===== src/rtl/hazard_scoreboard_if.sv =====
// ID-stage hazard interface: the instruction descriptor from decode, and the
// stall/bubble/forwarding/multi-cycle controls returned by hazard_scoreboard.
interface hazard_scoreboard_if #(
  parameter int REG_AW = 5,
  parameter int SW     = 2
);
  logic              id_valid;
  logic [REG_AW-1:0] id_rs1;
  logic [REG_AW-1:0] id_rs2;
  logic              id_use_rs1;
  logic              id_use_rs2;
  logic [REG_AW-1:0] id_rd;
  logic              id_reg_we;
  logic              id_is_load;
  logic              id_is_mc;
  logic              flush;
  logic              stall;
  logic              bubble;
  logic [SW-1:0]     fwd_a_sel;
  logic [SW-1:0]     fwd_b_sel;
  logic              mc_busy;
  logic              mc_wb;
  logic [REG_AW-1:0] mc_wb_rd;

  modport master (
    output id_valid, id_rs1, id_rs2, id_use_rs1, id_use_rs2, id_rd,
           id_reg_we, id_is_load, id_is_mc, flush,
    input  stall, bubble, fwd_a_sel, fwd_b_sel, mc_busy, mc_wb, mc_wb_rd
  );

  modport slave (
    input  id_valid, id_rs1, id_rs2, id_use_rs1, id_use_rs2, id_rd,
           id_reg_we, id_is_load, id_is_mc, flush,
    output stall, bubble, fwd_a_sel, fwd_b_sel, mc_busy, mc_wb, mc_wb_rd
  );
endinterface


===== src/rtl/hazard_scoreboard.sv =====
// Hazard, forwarding and multi-cycle-unit scoreboard driven from the ID stage.
// Define HZD_FORWARD_EN to enable forwarding; otherwise every table hit stalls.
//
// state  | meaning
// S_IDLE | multi-cycle unit free
// S_BUSY | multi-cycle op in flight; count reaches 0 in its write-back cycle
module hazard_scoreboard #(
  parameter int REG_AW     = 5,
  parameter int FWD_STAGES = 2,
  parameter int MC_LAT     = 4
) (
  input logic                clk,
  input logic                rst_n,
  hazard_scoreboard_if.slave hz
);

  localparam int SW = $clog2(FWD_STAGES + 1);
  localparam int CW = (MC_LAT > 2) ? $clog2(MC_LAT) : 1;

  typedef enum logic {S_IDLE, S_BUSY} mc_state_t;

  // Index k of the table holds pipeline stage k+1.
  logic [FWD_STAGES-1:0]             tbl_valid;
  logic [FWD_STAGES-1:0]             tbl_we;
  logic [FWD_STAGES-1:0]             tbl_load;
  logic [FWD_STAGES-1:0][REG_AW-1:0] tbl_rd;

  mc_state_t         state, state_nxt;
  logic [CW-1:0]     count, count_nxt;
  logic [REG_AW-1:0] mc_rd, mc_rd_nxt;
  logic              mc_done;

  logic [FWD_STAGES-1:0] match_a, match_b;
  logic [SW-1:0]         sel_a, sel_b;
  logic                  load_use, tbl_stall, mc_stall, hz_stall, stall_int;
  logic                  accept_any, accept, mc_start;

  always_comb begin
    match_a = '0;
    match_b = '0;
    for (int k = 0; k < FWD_STAGES; k++) begin
      match_a[k] = hz.id_use_rs1 && (hz.id_rs1 != '0) && tbl_valid[k] &&
                   tbl_we[k] && (tbl_rd[k] == hz.id_rs1);
      match_b[k] = hz.id_use_rs2 && (hz.id_rs2 != '0) && tbl_valid[k] &&
                   tbl_we[k] && (tbl_rd[k] == hz.id_rs2);
    end
  end

  assign load_use = (match_a[0] | match_b[0]) & tbl_load[0];

`ifdef HZD_FORWARD_EN
  always_comb begin
    sel_a = '0;
    sel_b = '0;
    // Walk from the oldest stage down so the youngest producer wins.
    for (int k = FWD_STAGES - 1; k >= 0; k--) begin
      if (match_a[k]) sel_a = SW'(k + 1);
      if (match_b[k]) sel_b = SW'(k + 1);
    end
  end
  assign tbl_stall = load_use;
`else
  assign sel_a     = '0;
  assign sel_b     = '0;
  assign tbl_stall = load_use | (|match_a) | (|match_b);
`endif

  assign mc_stall = (state == S_BUSY) &&
                    ((hz.id_use_rs1 && (hz.id_rs1 != '0) && (hz.id_rs1 == mc_rd)) ||
                     (hz.id_use_rs2 && (hz.id_rs2 != '0) && (hz.id_rs2 == mc_rd)) ||
                     (hz.id_reg_we && (hz.id_rd == mc_rd)) ||
                     hz.id_is_mc);

  assign hz_stall   = hz.id_valid & (tbl_stall | mc_stall);
  assign stall_int  = hz_stall & ~hz.flush;
  assign accept_any = hz.id_valid & ~hz_stall & ~hz.flush;
  assign accept     = accept_any & ~hz.id_is_mc;
  assign mc_start   = accept_any & hz.id_is_mc;

  always_comb begin
    state_nxt = state;
    count_nxt = count;
    mc_rd_nxt = mc_rd;
    mc_done   = 1'b0;
    case (state)
      S_IDLE: begin
        if (mc_start) begin
          state_nxt = S_BUSY;
          count_nxt = CW'(MC_LAT - 1);
          mc_rd_nxt = hz.id_rd;
        end
      end
      S_BUSY: begin
        if (count == '0) begin
          mc_done   = 1'b1;
          state_nxt = S_IDLE;
        end else begin
          count_nxt = count - CW'(1);
        end
      end
      default: state_nxt = S_IDLE;
    endcase
  end

  always_ff @(posedge clk) begin
    if (!rst_n) begin
      state     <= S_IDLE;
      count     <= '0;
      mc_rd     <= '0;
      tbl_valid <= '0;
      tbl_we    <= '0;
      tbl_load  <= '0;
      tbl_rd    <= '0;
    end else begin
      state        <= state_nxt;
      count        <= count_nxt;
      mc_rd        <= mc_rd_nxt;
      tbl_valid[0] <= accept;
      tbl_we[0]    <= hz.id_reg_we;
      tbl_load[0]  <= hz.id_is_load;
      tbl_rd[0]    <= hz.id_rd;
      for (int k = 1; k < FWD_STAGES; k++) begin
        tbl_valid[k] <= tbl_valid[k-1];
        tbl_we[k]    <= tbl_we[k-1];
        tbl_load[k]  <= tbl_load[k-1];
        tbl_rd[k]    <= tbl_rd[k-1];
      end
    end
  end

  // Outputs stay quiet while reset is held, even before the first sampling edge.
  assign hz.stall     = rst_n & stall_int;
  assign hz.bubble    = rst_n & (stall_int | hz.flush);
  assign hz.fwd_a_sel = rst_n ? sel_a : '0;
  assign hz.fwd_b_sel = rst_n ? sel_b : '0;
  assign hz.mc_busy   = rst_n & (state == S_BUSY);
  assign hz.mc_wb     = rst_n & mc_done;
  assign hz.mc_wb_rd  = hz.mc_wb ? mc_rd : '0;

endmodule


===== src/flat_wrapper.sv =====
// flat-port wrapper written by rule: the top's interface ports become plain ports
module hazard_scoreboard_flat 
#(
  parameter int REG_AW     = 5,
  parameter int FWD_STAGES = 2,
  parameter int MC_LAT     = 4
)
  (clk, rst_n, hz_id_valid, hz_id_rs1, hz_id_rs2, hz_id_use_rs1, hz_id_use_rs2, hz_id_rd, hz_id_reg_we, hz_id_is_load, hz_id_is_mc, hz_flush, hz_stall, hz_bubble, hz_fwd_a_sel, hz_fwd_b_sel, hz_mc_busy, hz_mc_wb, hz_mc_wb_rd);
  hazard_scoreboard_if #(.REG_AW(REG_AW), .SW(($clog2(FWD_STAGES + 1)))) hz_i ();
  input logic clk;
  input logic rst_n;
  input wire logic [$bits(hz_i.id_valid)-1:0] hz_id_valid;
  input wire logic [$bits(hz_i.id_rs1)-1:0] hz_id_rs1;
  input wire logic [$bits(hz_i.id_rs2)-1:0] hz_id_rs2;
  input wire logic [$bits(hz_i.id_use_rs1)-1:0] hz_id_use_rs1;
  input wire logic [$bits(hz_i.id_use_rs2)-1:0] hz_id_use_rs2;
  input wire logic [$bits(hz_i.id_rd)-1:0] hz_id_rd;
  input wire logic [$bits(hz_i.id_reg_we)-1:0] hz_id_reg_we;
  input wire logic [$bits(hz_i.id_is_load)-1:0] hz_id_is_load;
  input wire logic [$bits(hz_i.id_is_mc)-1:0] hz_id_is_mc;
  input wire logic [$bits(hz_i.flush)-1:0] hz_flush;
  output wire logic [$bits(hz_i.stall)-1:0] hz_stall;
  output wire logic [$bits(hz_i.bubble)-1:0] hz_bubble;
  output wire logic [$bits(hz_i.fwd_a_sel)-1:0] hz_fwd_a_sel;
  output wire logic [$bits(hz_i.fwd_b_sel)-1:0] hz_fwd_b_sel;
  output wire logic [$bits(hz_i.mc_busy)-1:0] hz_mc_busy;
  output wire logic [$bits(hz_i.mc_wb)-1:0] hz_mc_wb;
  output wire logic [$bits(hz_i.mc_wb_rd)-1:0] hz_mc_wb_rd;
  assign hz_i.id_valid = hz_id_valid;
  assign hz_i.id_rs1 = hz_id_rs1;
  assign hz_i.id_rs2 = hz_id_rs2;
  assign hz_i.id_use_rs1 = hz_id_use_rs1;
  assign hz_i.id_use_rs2 = hz_id_use_rs2;
  assign hz_i.id_rd = hz_id_rd;
  assign hz_i.id_reg_we = hz_id_reg_we;
  assign hz_i.id_is_load = hz_id_is_load;
  assign hz_i.id_is_mc = hz_id_is_mc;
  assign hz_i.flush = hz_flush;
  assign hz_stall = hz_i.stall;
  assign hz_bubble = hz_i.bubble;
  assign hz_fwd_a_sel = hz_i.fwd_a_sel;
  assign hz_fwd_b_sel = hz_i.fwd_b_sel;
  assign hz_mc_busy = hz_i.mc_busy;
  assign hz_mc_wb = hz_i.mc_wb;
  assign hz_mc_wb_rd = hz_i.mc_wb_rd;
  hazard_scoreboard #(.REG_AW(REG_AW), .FWD_STAGES(FWD_STAGES), .MC_LAT(MC_LAT)) u_core (.clk(clk), .rst_n(rst_n), .hz(hz_i));
endmodule

===== config.mk =====
export PLATFORM = ihp-sg13g2
export DESIGN_NAME = hazard_scoreboard_flat
export DESIGN_NICKNAME = d
export VERILOG_FILES = /design/src/rtl/hazard_scoreboard_if.sv /design/src/rtl/hazard_scoreboard.sv /design/src/flat_wrapper.sv
export SDC_FILE = /design/constraint.sdc
export NUM_CORES = 1
export LEC_CHECK = 0
export ABC_CLOCK_PERIOD_IN_PS = 1670
export BUFFER_PORTS_ARGS = -buffer_cell sg13g2_buf_2
export CAP_MARGIN = 40
export CORE_MARGIN = 25
export CORE_UTILIZATION = 45
export CTS_BUF_LIST = sg13g2_buf_4 sg13g2_buf_8 sg13g2_buf_16
export DETAILED_ROUTE_END_ITERATION = 8
export MAX_ROUTING_LAYER = Metal4
export PLACE_DENSITY = 0.75
export SYNTH_ARGS = -nofsm -noshare
export SYNTH_HDL_FRONTEND = slang
export SYNTH_SLANG_ARGS = --single-unit
export TNS_END_PERCENT = 50

===== constraint.sdc =====
create_clock -name clk -period 1.67 [get_ports clk]
set_input_delay 0.334 -clock clk [delete_from_list [all_inputs] [get_ports clk]]
set_output_delay 0.334 -clock clk [all_outputs]
set_load 0.1 [all_outputs]

===== ihp-sg13g2_excerpts/config.mk =====
# Some lines of ihp-sg13g2/config.mk
# The design's config.mk overrides what is set with ?=.
export DONT_USE_CELLS += \
sg13g2_lgcp_1 \
sg13g2_sighold \
sg13g2_slgcp_1 \
sg13g2_dfrbp_2
export IO_PLACER_V ?= Metal2
export IO_PLACER_H ?= Metal3
export MIN_ROUTING_LAYER    ?= Metal2
export MAX_ROUTING_LAYER    ?= Metal5

===== ihp-sg13g2_excerpts/tech.lef =====
# Some lines of ihp-sg13g2/lef/sg13g2_tech.lef
LAYER Metal1
  TYPE ROUTING ;
  DIRECTION HORIZONTAL ;
  PITCH 0.42 ;
  WIDTH 0.16 ;
END Metal1
LAYER Metal2
  TYPE ROUTING ;
  DIRECTION VERTICAL ;
  PITCH 0.48 ;
  WIDTH 0.20 ;
END Metal2
LAYER Metal3
  TYPE ROUTING ;
  DIRECTION HORIZONTAL ;
  PITCH 0.42 ;
  WIDTH 0.20 ;
END Metal3
LAYER Metal4
  TYPE ROUTING ;
  DIRECTION VERTICAL ;
  PITCH 0.48 ;
  WIDTH 0.20 ;
END Metal4
LAYER Metal5
  TYPE ROUTING ;
  DIRECTION HORIZONTAL ;
  PITCH 0.42 ;
  WIDTH 0.20 ;
END Metal5
# Some lines of ihp-sg13g2/lef/sg13g2_stdcell.lef
SITE CoreSite
  CLASS CORE ;
  SIZE 0.48 BY 3.78 ;
END CoreSite

===== ihp-sg13g2_excerpts/setRC.tcl =====
# Some lines of ihp-sg13g2/setRC.tcl
# kohm/um and pF/um, for estimates until the routed wires are extracted.
set_layer_rc -layer Metal2 -resistance 2.53519E-03 -capacitance 1.69121E-04
set_layer_rc -layer Metal3 -resistance 1.54329E-03 -capacitance 1.82832E-04
set_layer_rc -layer Metal4 -resistance 6.31424E-04 -capacitance 1.66454E-04
set_layer_rc -layer Metal5 -resistance 6.84051E-04 -capacitance 8.57431E-05
set_wire_rc -signal -resistance 2.07259E-03 -capacitance 1.73072E-04
set_wire_rc -clock -resistance 2.48603E-03 -capacitance 1.44812E-04

===== ihp-sg13g2_excerpts/cells.lib =====
/* Parts of the Liberty data used for synthesis and timing (excerpt, values as in the source). It
   holds, for a selection of cell families, the type with the most instances after synthesis of the
   first run. Some cells of the worst setup path after synthesis of the first run are included. Some
   of that path's arcs have their delay table, with only the index points near the path's slews and
   loads. The other tables are samples, cut to their first index points. Everything else is left
   out. */
/* ihp-sg13g2/lib/sg13g2_stdcell_typ_1p20V_25C.lib */
library (sg13g2_stdcell_typ_1p20V_25C) {
  delay_model : table_lookup;
  capacitive_load_unit (1,pf);
  leakage_power_unit : "1pW";
  time_unit : "1ns";
  voltage_unit : "1V";
  input_threshold_pct_fall : 50;
  input_threshold_pct_rise : 50;
  nom_temperature : 25;
  nom_voltage : 1.2;
  output_threshold_pct_fall : 50;
  output_threshold_pct_rise : 50;
  slew_lower_threshold_pct_fall : 20;
  slew_lower_threshold_pct_rise : 20;
  slew_upper_threshold_pct_fall : 80;
  slew_upper_threshold_pct_rise : 80;
  operating_conditions (sg13g2_stdcell_typ_1p20V_25C) {
    process : 1;
    temperature : 25;
    voltage : 1.2;
  }
  power_lut_template (POWER_7x7ds1) {
    variable_1 : input_transition_time;
    variable_2 : total_output_net_capacitance;
  }
  lu_table_template (TIMING_DELAY_7x7ds1) {
    variable_1 : input_net_transition;
    variable_2 : total_output_net_capacitance;
  }
  power_lut_template (passive_POWER_7x1ds1) {
    variable_1 : input_transition_time;
  }
  cell (sg13g2_and2_1) {
    area : 9.072;
    cell_leakage_power : 137.61;
    pin (X) {
      direction : "output";
      function : "(A*B)";
      max_capacitance : 0.3;
      timing () {
        related_pin : "A";
        timing_sense : positive_unate;
        timing_type : combinational;
        cell_rise (TIMING_DELAY_7x7ds1) {
          index_1 ("0.3294, 0.6408");
          index_2 ("0.001, 0.0234");
          values ( \
            "0.149466, 0.222967", \
            "0.189275, 0.270038" \
          );
        }
      }
      timing () {
        related_pin : "B";
        timing_sense : positive_unate;
        timing_type : combinational;
        cell_rise (TIMING_DELAY_7x7ds1) {
          index_1 ("0.0186, 0.0966, 0.174, 0.3294, 0.6408");
          index_2 ("0.039, 0.0648, 0.108");
          values ( \
            "0.183297, 0.254913, 0.374553", \
            "0.21506, 0.286705, 0.406499", \
            "0.237393, 0.309169, 0.428788", \
            "0.270243, 0.341977, 0.461873", \
            "0.319144, 0.390797, 0.510158" \
          );
        }
      }
    }
    pin (A) {
      direction : "input";
      capacitance : 0.00254256;
      rise_capacitance : 0.00254437;
      fall_capacitance : 0.00254074;
    }
    pin (B) {
      direction : "input";
      capacitance : 0.00253612;
      rise_capacitance : 0.0025895;
      fall_capacitance : 0.00248274;
    }
  }
  cell (sg13g2_buf_1) {
    area : 7.2576;
    cell_leakage_power : 110.317;
    pin (X) {
      direction : "output";
      function : "A";
      max_capacitance : 0.3;
      timing () {
        related_pin : "A";
        timing_sense : positive_unate;
        timing_type : combinational;
        cell_rise (TIMING_DELAY_7x7ds1) {
          index_1 ("0.0186, 0.0966");
          index_2 ("0.108, 0.18, 0.3");
          values ( \
            "0.350969, 0.551218, 0.884669", \
            "0.385024, 0.585176, 0.91895" \
          );
        }
      }
    }
    pin (A) {
      direction : "input";
      capacitance : 0.00226339;
      rise_capacitance : 0.00229273;
      fall_capacitance : 0.00223405;
    }
  }
  cell (sg13g2_dfrbpq_1) {
    area : 48.9888;
    cell_leakage_power : 510.516;
    pin (Q) {
      direction : "output";
      function : "IQ";
      max_capacitance : 0.3;
    }
    pin (CLK) {
      direction : "input";
      capacitance : 0.00276968;
      rise_capacitance : 0.00296935;
      fall_capacitance : 0.00253673;
      internal_power () {
        rise_power (passive_POWER_7x1ds1) {
          index_1 ("0.0186, 0.0966, 0.174");
          values ( \
            "0.0110468, 0.0106605, 0.0106869" \
          );
        }
      }
    }
    pin (D) {
      direction : "input";
      capacitance : 0.00141962;
      rise_capacitance : 0.00140953;
      fall_capacitance : 0.00142972;
    }
    pin (RESET_B) {
      direction : "input";
      capacitance : 0.00508666;
      rise_capacitance : 0.00509659;
      fall_capacitance : 0.00507838;
    }
    ff (IQ,IQN) {
      clear : "RESET_B'";
      clocked_on : "CLK";
      next_state : "D";
    }
  }
  cell (sg13g2_mux2_1) {
    area : 18.144;
    cell_leakage_power : 246.339;
    pin (X) {
      direction : "output";
      function : "(!S*A0)+(S*A1)";
      max_capacitance : 0.3;
    }
    pin (A0) {
      direction : "input";
      capacitance : 0.00278055;
      rise_capacitance : 0.00282301;
      fall_capacitance : 0.00273808;
    }
    pin (A1) {
      direction : "input";
      capacitance : 0.00288461;
      rise_capacitance : 0.0029269;
      fall_capacitance : 0.00284232;
    }
    pin (S) {
      direction : "input";
      capacitance : 0.00505031;
      rise_capacitance : 0.00509659;
      fall_capacitance : 0.00500403;
    }
  }
  cell (sg13g2_xor2_1) {
    area : 14.5152;
    cell_leakage_power : 184.817;
    pin (X) {
      direction : "output";
      function : "(A^B)";
      max_capacitance : 0.3;
      internal_power () {
        related_pin : "B";
        rise_power (POWER_7x7ds1) {
          index_1 ("0.0186, 0.0966, 0.174");
          index_2 ("0.001, 0.0234");
          values ( \
            "0.00742155, 0.00698425", \
            "0.00669373, 0.00663575", \
            "0.00653117, 0.00655329" \
          );
        }
      }
    }
    pin (A) {
      direction : "input";
      capacitance : 0.00574527;
      rise_capacitance : 0.00581365;
      fall_capacitance : 0.00567688;
    }
    pin (B) {
      direction : "input";
      capacitance : 0.00513561;
      rise_capacitance : 0.00521677;
      fall_capacitance : 0.00505445;
    }
  }
}

* Yosys cells after proc, flatten, opt, wreduce, memory -nomap -nowiden
Cells that the tools add are included.
** Cells by class
- Bitwise operators :: 20
- Reduce and logical (&&, ||, !) cells :: 28
- $add $sub $neg :: 1
- Equal/unequal tests :: 9
- Mux-type cells :: 9
** Operators by type and width (number)
- $eq 5x5->1 :: 7
- $logic_and 1x1->1 :: 18
- $and 1x1->1 :: 11
- $reduce_bool 5->1 :: 2
- $mux 5 :: 1
- $or 1x1->1 :: 5
- $mux 1 :: 4
- $mux 2 :: 2
- $not 1->1 :: 4
- $pmux 2 s2 :: 1
- $reduce_and 2->1 :: 2
- $reduce_or 2->1 :: 2
- $logic_or 1x1->1 :: 3
- $logic_not 2->1 :: 1
- $ne 2x1->1 const B :: 1
- $ne 2x2->1 const B :: 1
- $pmux 1 s2 :: 1
- $sub 2x1->2 const B :: 1
** Storage, ports and cells
- Register bits :: 23

* Depth between registers and ports, before layout
Gate-level depths: netlist of the first run.
- Depth after elaboration :: 17
- Gate-level depth with buffers :: 8
- Mapped depth without buffers :: 7

* Worst setup path after synthesis of the first run
No wires, ideal clock.
- Path type :: input port to output port
- From :: in rst_n
- To :: out hz_mc_wb_rd[0]
- Path slack :: -0.350 ns
- Stages :: 4
- Path buffers :: 1
- Data required time :: 1.336 ns
- Arrival :: 1.686 ns
- Path through :: and2_1 and2_1 buf_1 and2_1
** On the way
- Word-level cells in the longest chain between the ends :: 2
** RTL lines
- from (decl) :: RTL line flat_wrapper.sv:11 : input logic rst_n;
- $and 1x1->1 :: RTL line hazard_scoreboard.sv:137 : assign hz.mc_wb = rst_n & mc_done;
- net hz_mc_wb :: RTL line flat_wrapper.sv:27 : output wire logic [$bits(hz_i.mc_wb)-1:0] hz_mc_wb;
- $mux 5 :: RTL line hazard_scoreboard.sv:138 : assign hz.mc_wb_rd = hz.mc_wb ? mc_rd : '0;
- to (decl) :: RTL line flat_wrapper.sv:28 : output wire logic [$bits(hz_i.mc_wb_rd)-1:0] hz_mc_wb_rd;
The timed path passes the listed nets, and every way through them passes these cells.

* Final worst setup path of the first run
- From :: in hz_id_rs1[3]
- To :: out hz_bubble
** On the way
- Word-level cells in the longest chain between the ends :: 14
- Elaborated cells between the ends (all ways) :: 26
- Those cells by class :: 3 x eq/ne; 9 x bitwise; 14 x reduce/logical
** RTL lines
- from (decl) :: RTL line flat_wrapper.sv:13 : input wire logic [$bits(hz_i.id_rs1)-1:0] hz_id_rs1;
- $reduce_bool 5->1 :: RTL line hazard_scoreboard.sv:42, hazard_scoreboard.sv:69
- $logic_and 1x1->1 :: RTL line hazard_scoreboard.sv:42, hazard_scoreboard.sv:69
- $logic_and 1x1->1 (2 in a row) :: RTL line hazard_scoreboard.sv:42 : match_a[k] = hz.id_use_rs1 && (hz.id_rs1 != '0) && tbl_valid[k] &&
- $logic_and 1x1->1 :: RTL line hazard_scoreboard.sv:43 : tbl_we[k] && (tbl_rd[k] == hz.id_rs1);
- $or 1x1->1 :: RTL line hazard_scoreboard.sv:49 : assign load_use = (match_a[0] | match_b[0]) & tbl_load[0];
- $and 1x1->1 :: RTL line hazard_scoreboard.sv:49
- $or 1x1->1 (2 in a row) :: RTL line hazard_scoreboard.sv:65 : assign tbl_stall = load_use | (|match_a) | (|match_b);
- $or 1x1->1 (*) :: RTL line hazard_scoreboard.sv:74 : assign hz_stall = hz.id_valid & (tbl_stall | mc_stall);
- $and 1x1->1 (*) :: RTL line hazard_scoreboard.sv:74
- $and 1x1->1 (*) :: RTL line hazard_scoreboard.sv:75 : assign stall_int = hz_stall & ~hz.flush;
- $or 1x1->1 (*) :: RTL line hazard_scoreboard.sv:133 : assign hz.bubble = rst_n & (stall_int | hz.flush);
- $and 1x1->1 (*) :: RTL line hazard_scoreboard.sv:133
- to (decl) :: RTL line flat_wrapper.sv:23 : output wire logic [$bits(hz_i.bubble)-1:0] hz_bubble;
Every way passes the cells marked *; elsewhere a longest branch is shown, timed or not.

* Use of the excerpt's cells after synthesis of the first run
** Cells by type
- xor2_1 :: number 26, total area 377.4 sq um
- and2_1 :: number 26, total area 235.9 sq um
- dfrbpq_1 :: number 22, total area 1077.8 sq um
- buf_1 :: number 6, total area 43.5 sq um
- mux2_1 :: number 5, total area 90.7 sq um
- types not in the excerpt (23) :: number 57, total area 627.7 sq um
- total :: number 142, total area 2453.0 sq um

* Cell delays on the worst setup path before layout of the first run
No wires, ideal clock.
** Start of the path
- Path type :: input port to output port
- Input arrival :: 0.3340 ns
** Arc by arc
- and2_1 :: arc B to X, edge in and out rise to rise, input slew 0.0000 ns, output load 0.1025 pF, cell delay 0.3518 ns, arrival at the output 0.6858 ns
- and2_1 :: arc A to X, edge in and out rise to rise, input slew 0.4228 ns, output load 0.0023 pF, cell delay 0.1658 ns, arrival at the output 0.8516 ns
- buf_1 :: arc A to X, edge in and out rise to rise, input slew 0.0382 ns, output load 0.1130 pF, cell delay 0.3733 ns, arrival at the output 1.2249 ns
- and2_1 :: arc B to X, edge in and out rise to rise, input slew 0.4651 ns, output load 0.1000 pF, cell delay 0.4608 ns, arrival at the output 1.6856 ns
** At the end point
- Arrival :: 1.6856 ns
- Data required time :: 1.3360 ns
- Path slack :: -0.3496 ns

==> impl_metrics.env, run 1 <==
export IMPL_outcome="finished clean"
export IMPL_area_growth_pct=42.7
export IMPL_power_total_mw=1.14
export IMPL_io_pins=37
export IMPL_synth_compound_area_share_pct=5.77
export IMPL_grt_usage_pct=5.96
export IMPL_reg2reg_from="u_core.mc_rd[3]"
export IMPL_ys_flop_type="dfrbpq_1"
export IMPL_dieArea_um2=15300
export IMPL_seq_area_frac_synth_pct=43.9
export IMPL_cp_arrival_ns=1.33
export IMPL_synthMuxAreaShare_pct=3.70
export IMPL_r2r_setup_slack_ns=0.18
export IMPL_leakage_nw=142
export IMPL_drv_slew=0
export IMPL_pre_cts_slack_ns=-0.0859
export IMPL_final_area_um2=3500
export IMPL_fp_dieH_um=124
export IMPL_drtIter0Drc=60
export IMPL_setup_violations_final=0
export IMPL_wl_per_cell_um=23.5
export IMPL_grt_max_degree=9
export IMPL_max_cap_viol_count=0
export IMPL_rows=19
export IMPL_drc=0
export IMPL_whs_path_depth=1
export IMPL_critPathBufInv=2
export IMPL_antenna_left=0
export IMPL_drv_fanout=0
export IMPL_cts_buffer_depth=2
export IMPL_htreeDepth=2
export IMPL_via_per_inst=5.30
export IMPL_start_util_pct=46.8
export IMPL_finalCritPeriodShare_pct=99.5
export IMPL_synth_area_leaders="dfrbpq_1 44%, xor2_1 15%, and2_1 9.6%"
export IMPL_fp_dieW_um=124
export IMPL_crit_path_top_delay_cell="nor4_2"
export IMPL_fin_ws_ns=0.00856
export IMPL_vdd_drop_max_uv=2590
export IMPL_synth_xor_area_share_pct=20.7
export IMPL_clk_pin_slew_worst_paths_ns=0.04
export IMPL_crit_chain="buf_16 > xor2_1 > nor4_2 > nand4_1 > a21oi_2 > or3_2 > a21oi_2 > nor2_2 > buf_16"
export IMPL_hold_buffers=0
export IMPL_r2r_cells=7
export IMPL_fin_worst_skew_ns=0.00366
export IMPL_first_pass_iters=4
export IMPL_synth_area_leader_cell="dfrbpq_1"
export IMPL_relSlewSlack_pct=84.0
export IMPL_path_delay_family="simple AND/OR/NAND/NOR gates"
export IMPL_rsz0062_at_grt="true"
export IMPL_startpoint_type="input port"
export IMPL_syn_area_um2=2450
export IMPL_fin_crit_ns=1.66
export IMPL_routed_wl_mm=4.94
export IMPL_first_global_vias=1102
export IMPL_regToRegEndpoint="u_core.count[0]"
export IMPL_yosysTopAreaCellShare_pct=43.9
export IMPL_port_buffers=31
export IMPL_antenna_cells=0
export IMPL_grt_ovfl_total=0
export IMPL_cts_root_buffer="buf_4"
export IMPL_gp_congestion=0.653
export IMPL_critPathKind="input port to output port"
export IMPL_antenna_found_initial=0
export IMPL_hold_end="u_core.tbl_we[1]"
export IMPL_dp_hpwl_mm=4.07
export IMPL_cts_made_buffers=5
export IMPL_num_vias=1114
export IMPL_whs_ns=0.274
export IMPL_place_area_um2=3200
export IMPL_crit_fanout=4
export IMPL_cp_required_ns=1.34
export IMPL_synth_distinct_cells=28
export IMPL_fin_nets=234
export IMPL_finalSetupTns_ns=0
export IMPL_nWellTaps=0
export IMPL_end_kind="output port"
export IMPL_synth_cells=142
export IMPL_cts_tree="done"
export IMPL_cts_num_sinks=22
export IMPL_worstHoldStart="u_core.tbl_we[0]"
export IMPL_yosys_top_cells_count="26 x and2_1, 26 x xor2_1, 22 x dfrbpq_1"
export IMPL_synth_avg_cell_area_um2=17.3
export IMPL_clk_latency_ns=0.19
export IMPL_drive_gt1_share_pct=29.5
export IMPL_hold_class="flop to flop"
export IMPL_yosys_register_bits=22
export IMPL_tightestPinTransition_ns=0.400
export IMPL_p_per_area_nw_per_um2=326
export IMPL_synth_comb_area_leader="simple AND/OR/NAND/NOR gates"
export IMPL_cpPeakStageDelay_ns=0.15
export IMPL_hold_viol_final=0
export IMPL_grt_pass1_wl_mm=7.28
export IMPL_synthSimpleGateAreaFrac_pct=21.5
export IMPL_yosys_warnings=1
export IMPL_fmax_ghz=0.602
export IMPL_fp_coreArea_um2=5240
what timing repair did:
item / CTS / global route
setup buffers: 0 / 6
endpoints found under the setup margin: 2 / 2
gates resized for setup: 9 / 12
hold endpoints to repair: 0 / 0
pin swaps: 8 / 16
where the power goes:
group / internal (mW) / switching (mW)
Clock: 0.114 / 0.108
Combinational: 0.0776 / 0.0897
Sequential: 0.737 / 0.0136
Total: 0.928 / 0.212
flip-flops by register name, indices dropped and copies added (netlist names):
name,flops
u_core.tbl_valid,2
u_core.tbl_we,2
u_core.tbl_rd,10
u_core.count,2
u_core.mc_rd,5
u_core.state,1
how the worst max path moves through the flow:
| stage | startpoint | endpoint | slack [ns] | cells past startpoint |
|---|---|---|---|---|
| 3_5_place_dp | hz_id_rs2[1] | hz_bubble | -0.09 | 9 |
| 3_3_place_gp | hz_id_rs2[1] | hz_bubble | -0.05 | 9 |
| 4_1_cts | hz_id_rs2[1] | hz_bubble | 0.001 | 9 |
| 6_report | hz_id_rs1[3] | hz_bubble | 0.009 | 9 |
| 2_1_floorplan | hz_id_rs1[1] | hz_stall | -0.14 | 6 |
| 5_1_grt | hz_id_rs1[2] | hz_bubble | -0.07 | 9 |
placed cells by master (no fill, tap or decap):
cell type  netlist  final
xor2_1          26     26
tiehi            1     22
and2_1          26     20
buf_2            1     20
dfrbpq_1        22     16
buf_1            6     13
buf_16           0     10
xnor2_1          9      9
and2_2           0      6
nor4_2           2      6
buf_4            2      6
dfrbpq_2         0      6
o21ai_1          5      5
mux2_1           5      5
nor2_1           5      4
nand2_1          4      4
inv_1            2      4
tielo            1      4
nand3_1          3      3
a21oi_2          1      3
a21oi_1          5      3
nand4_1          2      2
a22oi_1          2      2
or4_1            2      2
buf_8            0      2
and3_1           1      1
nor3_2           1      1
nor2b_1          1      1
or3_2            1      1
nor2_2           0      1
nor3_1           1      1
a221oi_1         1      1
per-layer routing:
| layer | up-vias | global-route usage [%] | wire, µm |
|---|---|---|---|
| Metal1 | 599 | - | - |
| Metal2 | 494 | 11.3 | 2820 |
| Metal3 | 21 | 6.38 | 1970 |
| Metal4 | 0 | 0.0893 | 146 |
| Metal5 | - | - | 0 |
worst register-to-register path, stage by stage (launching register included):
cell and delay [ns]:
dfrbpq_2 0.22, xor2_1 0.15, nor4_2 0.06, a22oi_1 0.11, a21oi_2 0.10, nor3_2 0.12, nand3_1 0.37, a221oi_1 0.22
stage by stage:
step	cells	util (%)
2_1_floorplan	166	-
3_3_place_gp	197	61.0
3_5_place_dp	197	61.0
4_1_cts	204	63.3
5_1_grt	210	66.8
6_report	210	66.8
cells by family after synthesis:
kind of cell / Yosys count
other: 2
flip-flops: 22
AO/OA/AOI/OAI: 14
AND/OR/NAND/NOR: 53
multiplexers: 5
buffers and inverters: 11
XOR/XNOR: 35
final cells by class:
type                            count  area (µm²)
Fill cell                         241        1740
Inverter                            2        10.9
Clock buffer                        5        72.6
Multi-Input combinational cell    107        1340
Timing Repair Buffer               46         791
Clock inverter                      2        10.9
Tie cell                           26         189
Sequential cell                    22        1090
Note: power is estimated with default switching activity, not from simulation.
==> inputs of run 2 (changes only) <==
BUFFER_PORTS_ARGS = unset   (was -buffer_cell sg13g2_buf_2)
DONT_BUFFER_PORTS = 1   (was unset)
PLACE_DENSITY = 0.67   (was 0.75)
==> run 2 against run 1 <==
  * Sequential share of layout area rose by 4.8 points
  * Non-clock buffer count is 32 lower
  * Clock power is 2% higher
  * Register-to-register slack got worse by 0.07 ns
  * Combinational power fell by 34%
  * Final area down 13%
  * Critical path type is now flop to output port
==> impl_metrics.env, run 2 (synthesis gave the netlist of run 1 again) <==
export IMPL_power_total_mw=1.09
export IMPL_cp_required_ns=1.34
export IMPL_mostFrequentLayoutCells="26 x xor2_1, 22 x tiehi, 20 x and2_1"
export IMPL_end_kind="output port"
export IMPL_cts_buffer_depth=2
export IMPL_fp_dieH_um=124
export IMPL_worstHoldStart="hz_id_is_mc"
export IMPL_dp_cells=167
export IMPL_crit_chain="buf_1 > xnor2_1 > nand3_1 > o21ai_1 > or3_2 > a21oi_2 > nor2_2 > buf_8"
export IMPL_rows=19
export IMPL_final_area_um2=3040
export IMPL_drc=0
export IMPL_whs_ns=0.210
export IMPL_via_per_inst=5.40
export IMPL_grt_pass1_wl_mm=6.98
export IMPL_rsz0062_at_grt="true"
export IMPL_grt_ovfl_total=0
export IMPL_reg_largest_list="u_core.tbl_rd (10), u_core.mc_rd (5)"
export IMPL_num_vias=962
export IMPL_leakage_nw=156
export IMPL_fmax_ghz=0.615
export IMPL_hold_end="u_core.tbl_valid[0]"
export IMPL_antenna_found_initial=0
export IMPL_fin_nets=202
export IMPL_vdd_drop_max_uv=4540
export IMPL_r2r_cells=8
export IMPL_cts_tree="done"
export IMPL_cts_num_sinks=22
export IMPL_outcome="finished clean"
export IMPL_cts_root_buffer="buf_4"
export IMPL_routed_wl_mm=4.75
export IMPL_nWellTaps=0
export IMPL_critPathKind="flop to output port"
export IMPL_regToRegEndpoint="u_core.mc_rd[1]"
export IMPL_fp_coreArea_um2=5240
export IMPL_top_layer="Metal4"
export IMPL_p_per_area_nw_per_um2=358
export IMPL_hold_class="input port to flop"
export IMPL_hold_viol_final=0
export IMPL_first_global_vias=960
export IMPL_r2r_setup_slack_ns=0.11
export IMPL_cts_made_buffers=5
export IMPL_first_pass_iters=4
export IMPL_final_core_util_pct=57.9
export IMPL_dieArea_um2=15300
export IMPL_grt_usage_pct=5.80
export IMPL_largest_reg_flops=10
export IMPL_tightestPinTransition_ns=0.422
export IMPL_whs_path_depth=1
export IMPL_dp_hpwl_mm=3.88
export IMPL_wl_per_cell_um=26.7
export IMPL_start_util_pct=46.8
export IMPL_drv_fanout=0
export IMPL_finalCritPeriodShare_pct=97.4
export IMPL_drive_gt1_share_pct=20.8
export IMPL_port_buffers=0
export IMPL_drtIter0Drc=76
export IMPL_grt_max_degree=23
export IMPL_area_growth_pct=23.7
export IMPL_drv_slew=0
export IMPL_gp_congestion=0.635
export IMPL_relSlewSlack_pct=83.2
export IMPL_fin_crit_ns=1.63
export IMPL_io_pins=37
export IMPL_cpPeakStageDelay_ns=0.20
export IMPL_antenna_cells=0
export IMPL_fin_worst_skew_ns=0.00299
export IMPL_fp_dieW_um=124
export IMPL_max_cap_viol_count=0
export IMPL_metal4_length_um=46
export IMPL_clk_latency_ns=0.19
export IMPL_reg2reg_from="u_core.mc_rd[4]"
export IMPL_crit_path_top_delay_cell="dfrbpq_2"
export IMPL_wl_metal2_mm=2.77
export IMPL_fin_cells=178
export IMPL_clk_pin_slew_worst_paths_ns=0.04
export IMPL_wl_metal3_mm=1.93
export IMPL_crit_fanout=3
export IMPL_place_area_um2=2860
export IMPL_final_common_cell="xor2_1"
export IMPL_startpoint_type="flop"
export IMPL_htreeDepth=2
export IMPL_setup_violations_final=0
export IMPL_cp_arrival_ns=1.29
export IMPL_top_register="u_core.tbl_rd"
export IMPL_antenna_left=0
-- run 2: stage by stage --
step                      TNS (ns)  setup WS, ns
after floorplan             -0.137        -0.137
after global placement           0        0.0671
after detailed placement         0        0.0401
after CTS                        0       0.00134
after global routing        -0.164       -0.0441
final                            0        0.0438
-- run 2: report_power, final --
group / switching [mW] / internal (mW)
clock: 0.112 / 0.114
combinational: 0.0649 / 0.0457
sequential: 0.0139 / 0.737
-- run 2: layout make-up --
cell class / instances / area, µm²
clock buffer: 5 / 72.6
clock inverter: 2 / 10.9
fill: 286 / 2200
inverter: 2 / 10.9
multi-input combinational: 107 / 1340
sequential: 22 / 1090
tie: 26 / 189
timing repair buffer: 14 / 327
-- run 2: metal layers --
layer	up-vias	track usage, %
Metal1	532	-
Metal2	416	11.5
Metal3	14	5.88
Metal4	0	0
Metal5	-	-
-- run 2: repair_timing --
action / CTS / global route
pin swaps: 3 / 8
hold buffers: 0 / 0
setup buffers: 1 / 3
resized for setup: 4 / 8
setup endpoints to repair: 1 / 2
-- run 2: worst max-delay path, delay by kind of cell, from the launching register on --
family / cells / cell delay (ns)
compound gates: 2 / 0.22
xor+xnor: 1 / 0.11
buf+inv: 2 / 0.23
flops: 1 / 0.20
simple gates: 3 / 0.33
-- run 2: worst max path at each step --
stage	cells past startpoint	start	endpoint	slack, ns
2_1_floorplan	6	hz_id_rs1[1]	hz_stall	-0.14
3_3_place_gp	8	hz_id_rs2[1]	hz_bubble	0.07
3_5_place_dp	8	hz_id_rs2[1]	hz_bubble	0.04
4_1_cts	8	u_core.tbl_rd[8]	hz_bubble	0.001
5_1_grt	8	u_core.mc_rd[4]	u_core.count[0]	-0.04
6_report	8	u_core.mc_rd[0]	hz_bubble	0.04
==> inputs of run 3 (changes only) <==
CORE_UTILIZATION = 30   (was 45)
PLACE_DENSITY = 0.5   (was 0.67)
==> run 3 against run 2 <==
  * Critical path depth down 1
  * Power down 0.32%
  * Setup slack worse by 0.0056 ns
  * Sequential share of layout area up 0.17 points
  * Via count up 1.4%
  * Clock power about the same
  * Final area down 0.30%
  * Flip-flop and latch count unchanged
  * Global-route usage down 1.0 points
  * Die area up 29%
  * Utilization down 19 points
  * Non-clock buffer count up 1
==> impl_metrics.env, run 3 (synthesis gave the netlist of run 1 again) <==
export IMPL_outcome="finished clean"
export IMPL_leakage_nw=312
export IMPL_cp_arrival_ns=1.30
export IMPL_finalCritPeriodShare_pct=97.7
export IMPL_grt_usage_pct=4.76
export IMPL_fin_nets=203
export IMPL_pre_cts_slack_ns=0.0605
export IMPL_cts_made_buffers=5
export IMPL_end_kind="output port"
export IMPL_rows=23
export IMPL_first_global_vias=1018
export IMPL_area_growth_pct=23.4
export IMPL_fin_ws_ns=0.0382
export IMPL_drc=0
export IMPL_hold_buffers=0
export IMPL_hold_viol_final=0
export IMPL_startpoint_type="flop"
export IMPL_fin_crit_ns=1.63
export IMPL_fmax_ghz=0.613
export IMPL_cp_required_ns=1.34
export IMPL_relSlewSlack_pct=83.0
export IMPL_grt_ovfl_total=0
export IMPL_reg2reg_from="u_core.tbl_rd[2]"
export IMPL_antenna_left=0
export IMPL_vdd_drop_max_uv=3730
export IMPL_mostFrequentLayoutCells="26 x xor2_1, 22 x tiehi, 20 x and2_1"
export IMPL_r2r_setup_slack_ns=0.15
export IMPL_fp_dieW_um=140
export IMPL_r2r_cells=8
export IMPL_power_total_mw=1.08
export IMPL_critPathKind="flop to output port"
export IMPL_start_util_pct=31.4
export IMPL_fp_dieH_um=140
export IMPL_cts_num_sinks=22
export IMPL_p_per_area_nw_per_um2=358
export IMPL_worstHoldStart="hz_id_is_mc"
export IMPL_cp_startpoint="u_core.mc_rd[2]"
export IMPL_rsz0062_at_grt="true"
export IMPL_setup_violations_final=0
export IMPL_antenna_cells=0
export IMPL_num_vias=975
export IMPL_drv_fanout=0
export IMPL_drive_gt1_share_pct=20.7
export IMPL_drtIter0Drc=51
export IMPL_grt_pass1_wl_mm=7.14
export IMPL_clk_pin_slew_worst_paths_ns=0.04
export IMPL_grt_max_degree=23
export IMPL_cts_root_buffer="buf_4"
export IMPL_reg_largest_list="u_core.tbl_rd (10), u_core.mc_rd (5)"
export IMPL_first_pass_iters=4
export IMPL_fin_worst_skew_ns=0.00324
export IMPL_antenna_found_initial=0
export IMPL_crit_fanout=5
export IMPL_final_common_cell="xor2_1"
export IMPL_port_buffers=0
export IMPL_largest_reg_flops=10
export IMPL_tightestPinTransition_ns=0.426
export IMPL_whs_path_depth=1
export IMPL_cts_tree="done"
export IMPL_io_pins=37
export IMPL_drv_slew=0
export IMPL_clk_latency_ns=0.19
export IMPL_hold_class="input port to flop"
export IMPL_htreeDepth=2
export IMPL_dieArea_um2=19700
export IMPL_gp_congestion=0.651
export IMPL_via_per_inst=5.45
export IMPL_fp_coreArea_um2=7800
export IMPL_nWellTaps=0
export IMPL_nFillCells=511
export IMPL_wl_per_cell_um=27.0
export IMPL_routed_wl_mm=4.84
export IMPL_max_cap_viol_count=0
export IMPL_dp_hpwl_mm=3.99
export IMPL_cts_buffer_depth=2
export IMPL_top_register="u_core.tbl_rd"
==> run 3: what timing repair did <==
action / CTS / global route
resized for setup: 5 / 7
setup buffers: 2 / 3
setup endpoints to repair: 1 / 4
pin swaps: 3 / 12
==> run 3: worst paths after layout <==
kind | to
max | hz_bubble
max reg2reg | u_core.mc_rd[1]
min reg2reg | u_core.tbl_valid[1]
min | u_core.tbl_valid[0]
==> run 3: layout make-up <==
cell class / instances / area, µm² / area share (%)
inverters: 2 / 10.9 / 0.360
clock inverters: 2 / 10.9 / 0.360
flip-flops and latches: 22 / 1090 / 36.0
clock buffers: 5 / 72.6 / 2.40
repair buffers: 15 / 334 / 11.0
multi-input cells: 107 / 1320 / 43.6
tie cells: 26 / 189 / 6.24
==> run 3: metal layers <==
| layer | GRT usage (%) | vias to the layer above | routed length, µm | share of wire (%) |
|---|---|---|---|---|
| Metal1 | - | 534 | - | - |
| Metal5 | - | - | 0 | 0 |
| Metal2 | 7.98 | 430 | 2470 | 51 |
| Metal3 | 5.93 | 11 | 2320 | 48 |
| Metal4 | 0 | 0 | 50 | 1.0 |
==> run 3: where the power goes <==
part / internal (mW) / total (mW) / switching (mW)
combinational: 0.0456 / 0.108 / 0.0624
sequential: 0.737 / 0.751 / 0.0138
clock: 0.114 / 0.224 / 0.110
total: 0.896 / 1.08 / 0.187
==> run 3: critical path, stage by stage, from the launching register on <==
cell	delay (ns)
dfrbpq_2	0.22
xnor2_1	0.11
nand4_1	0.21
o21ai_1	0.18
or3_2	0.14
a21oi_2	0.06
nor2_2	0.07
buf_8	0.11
==> run 3: per-stage QoR <==
step	cells	hold WS, ns	area, µm²	util [%]	TNS, ns
after CTS	176	0.198	2970	38.0	0
after global routing	179	0.192	3030	38.8	-0.166
final	179	0.207	3030	38.8	0
after detailed placement	167	0.259	2860	36.6	0
after floorplan	166	0.255	2640	-	-0.137
after global placement	167	0.260	2860	36.6	0
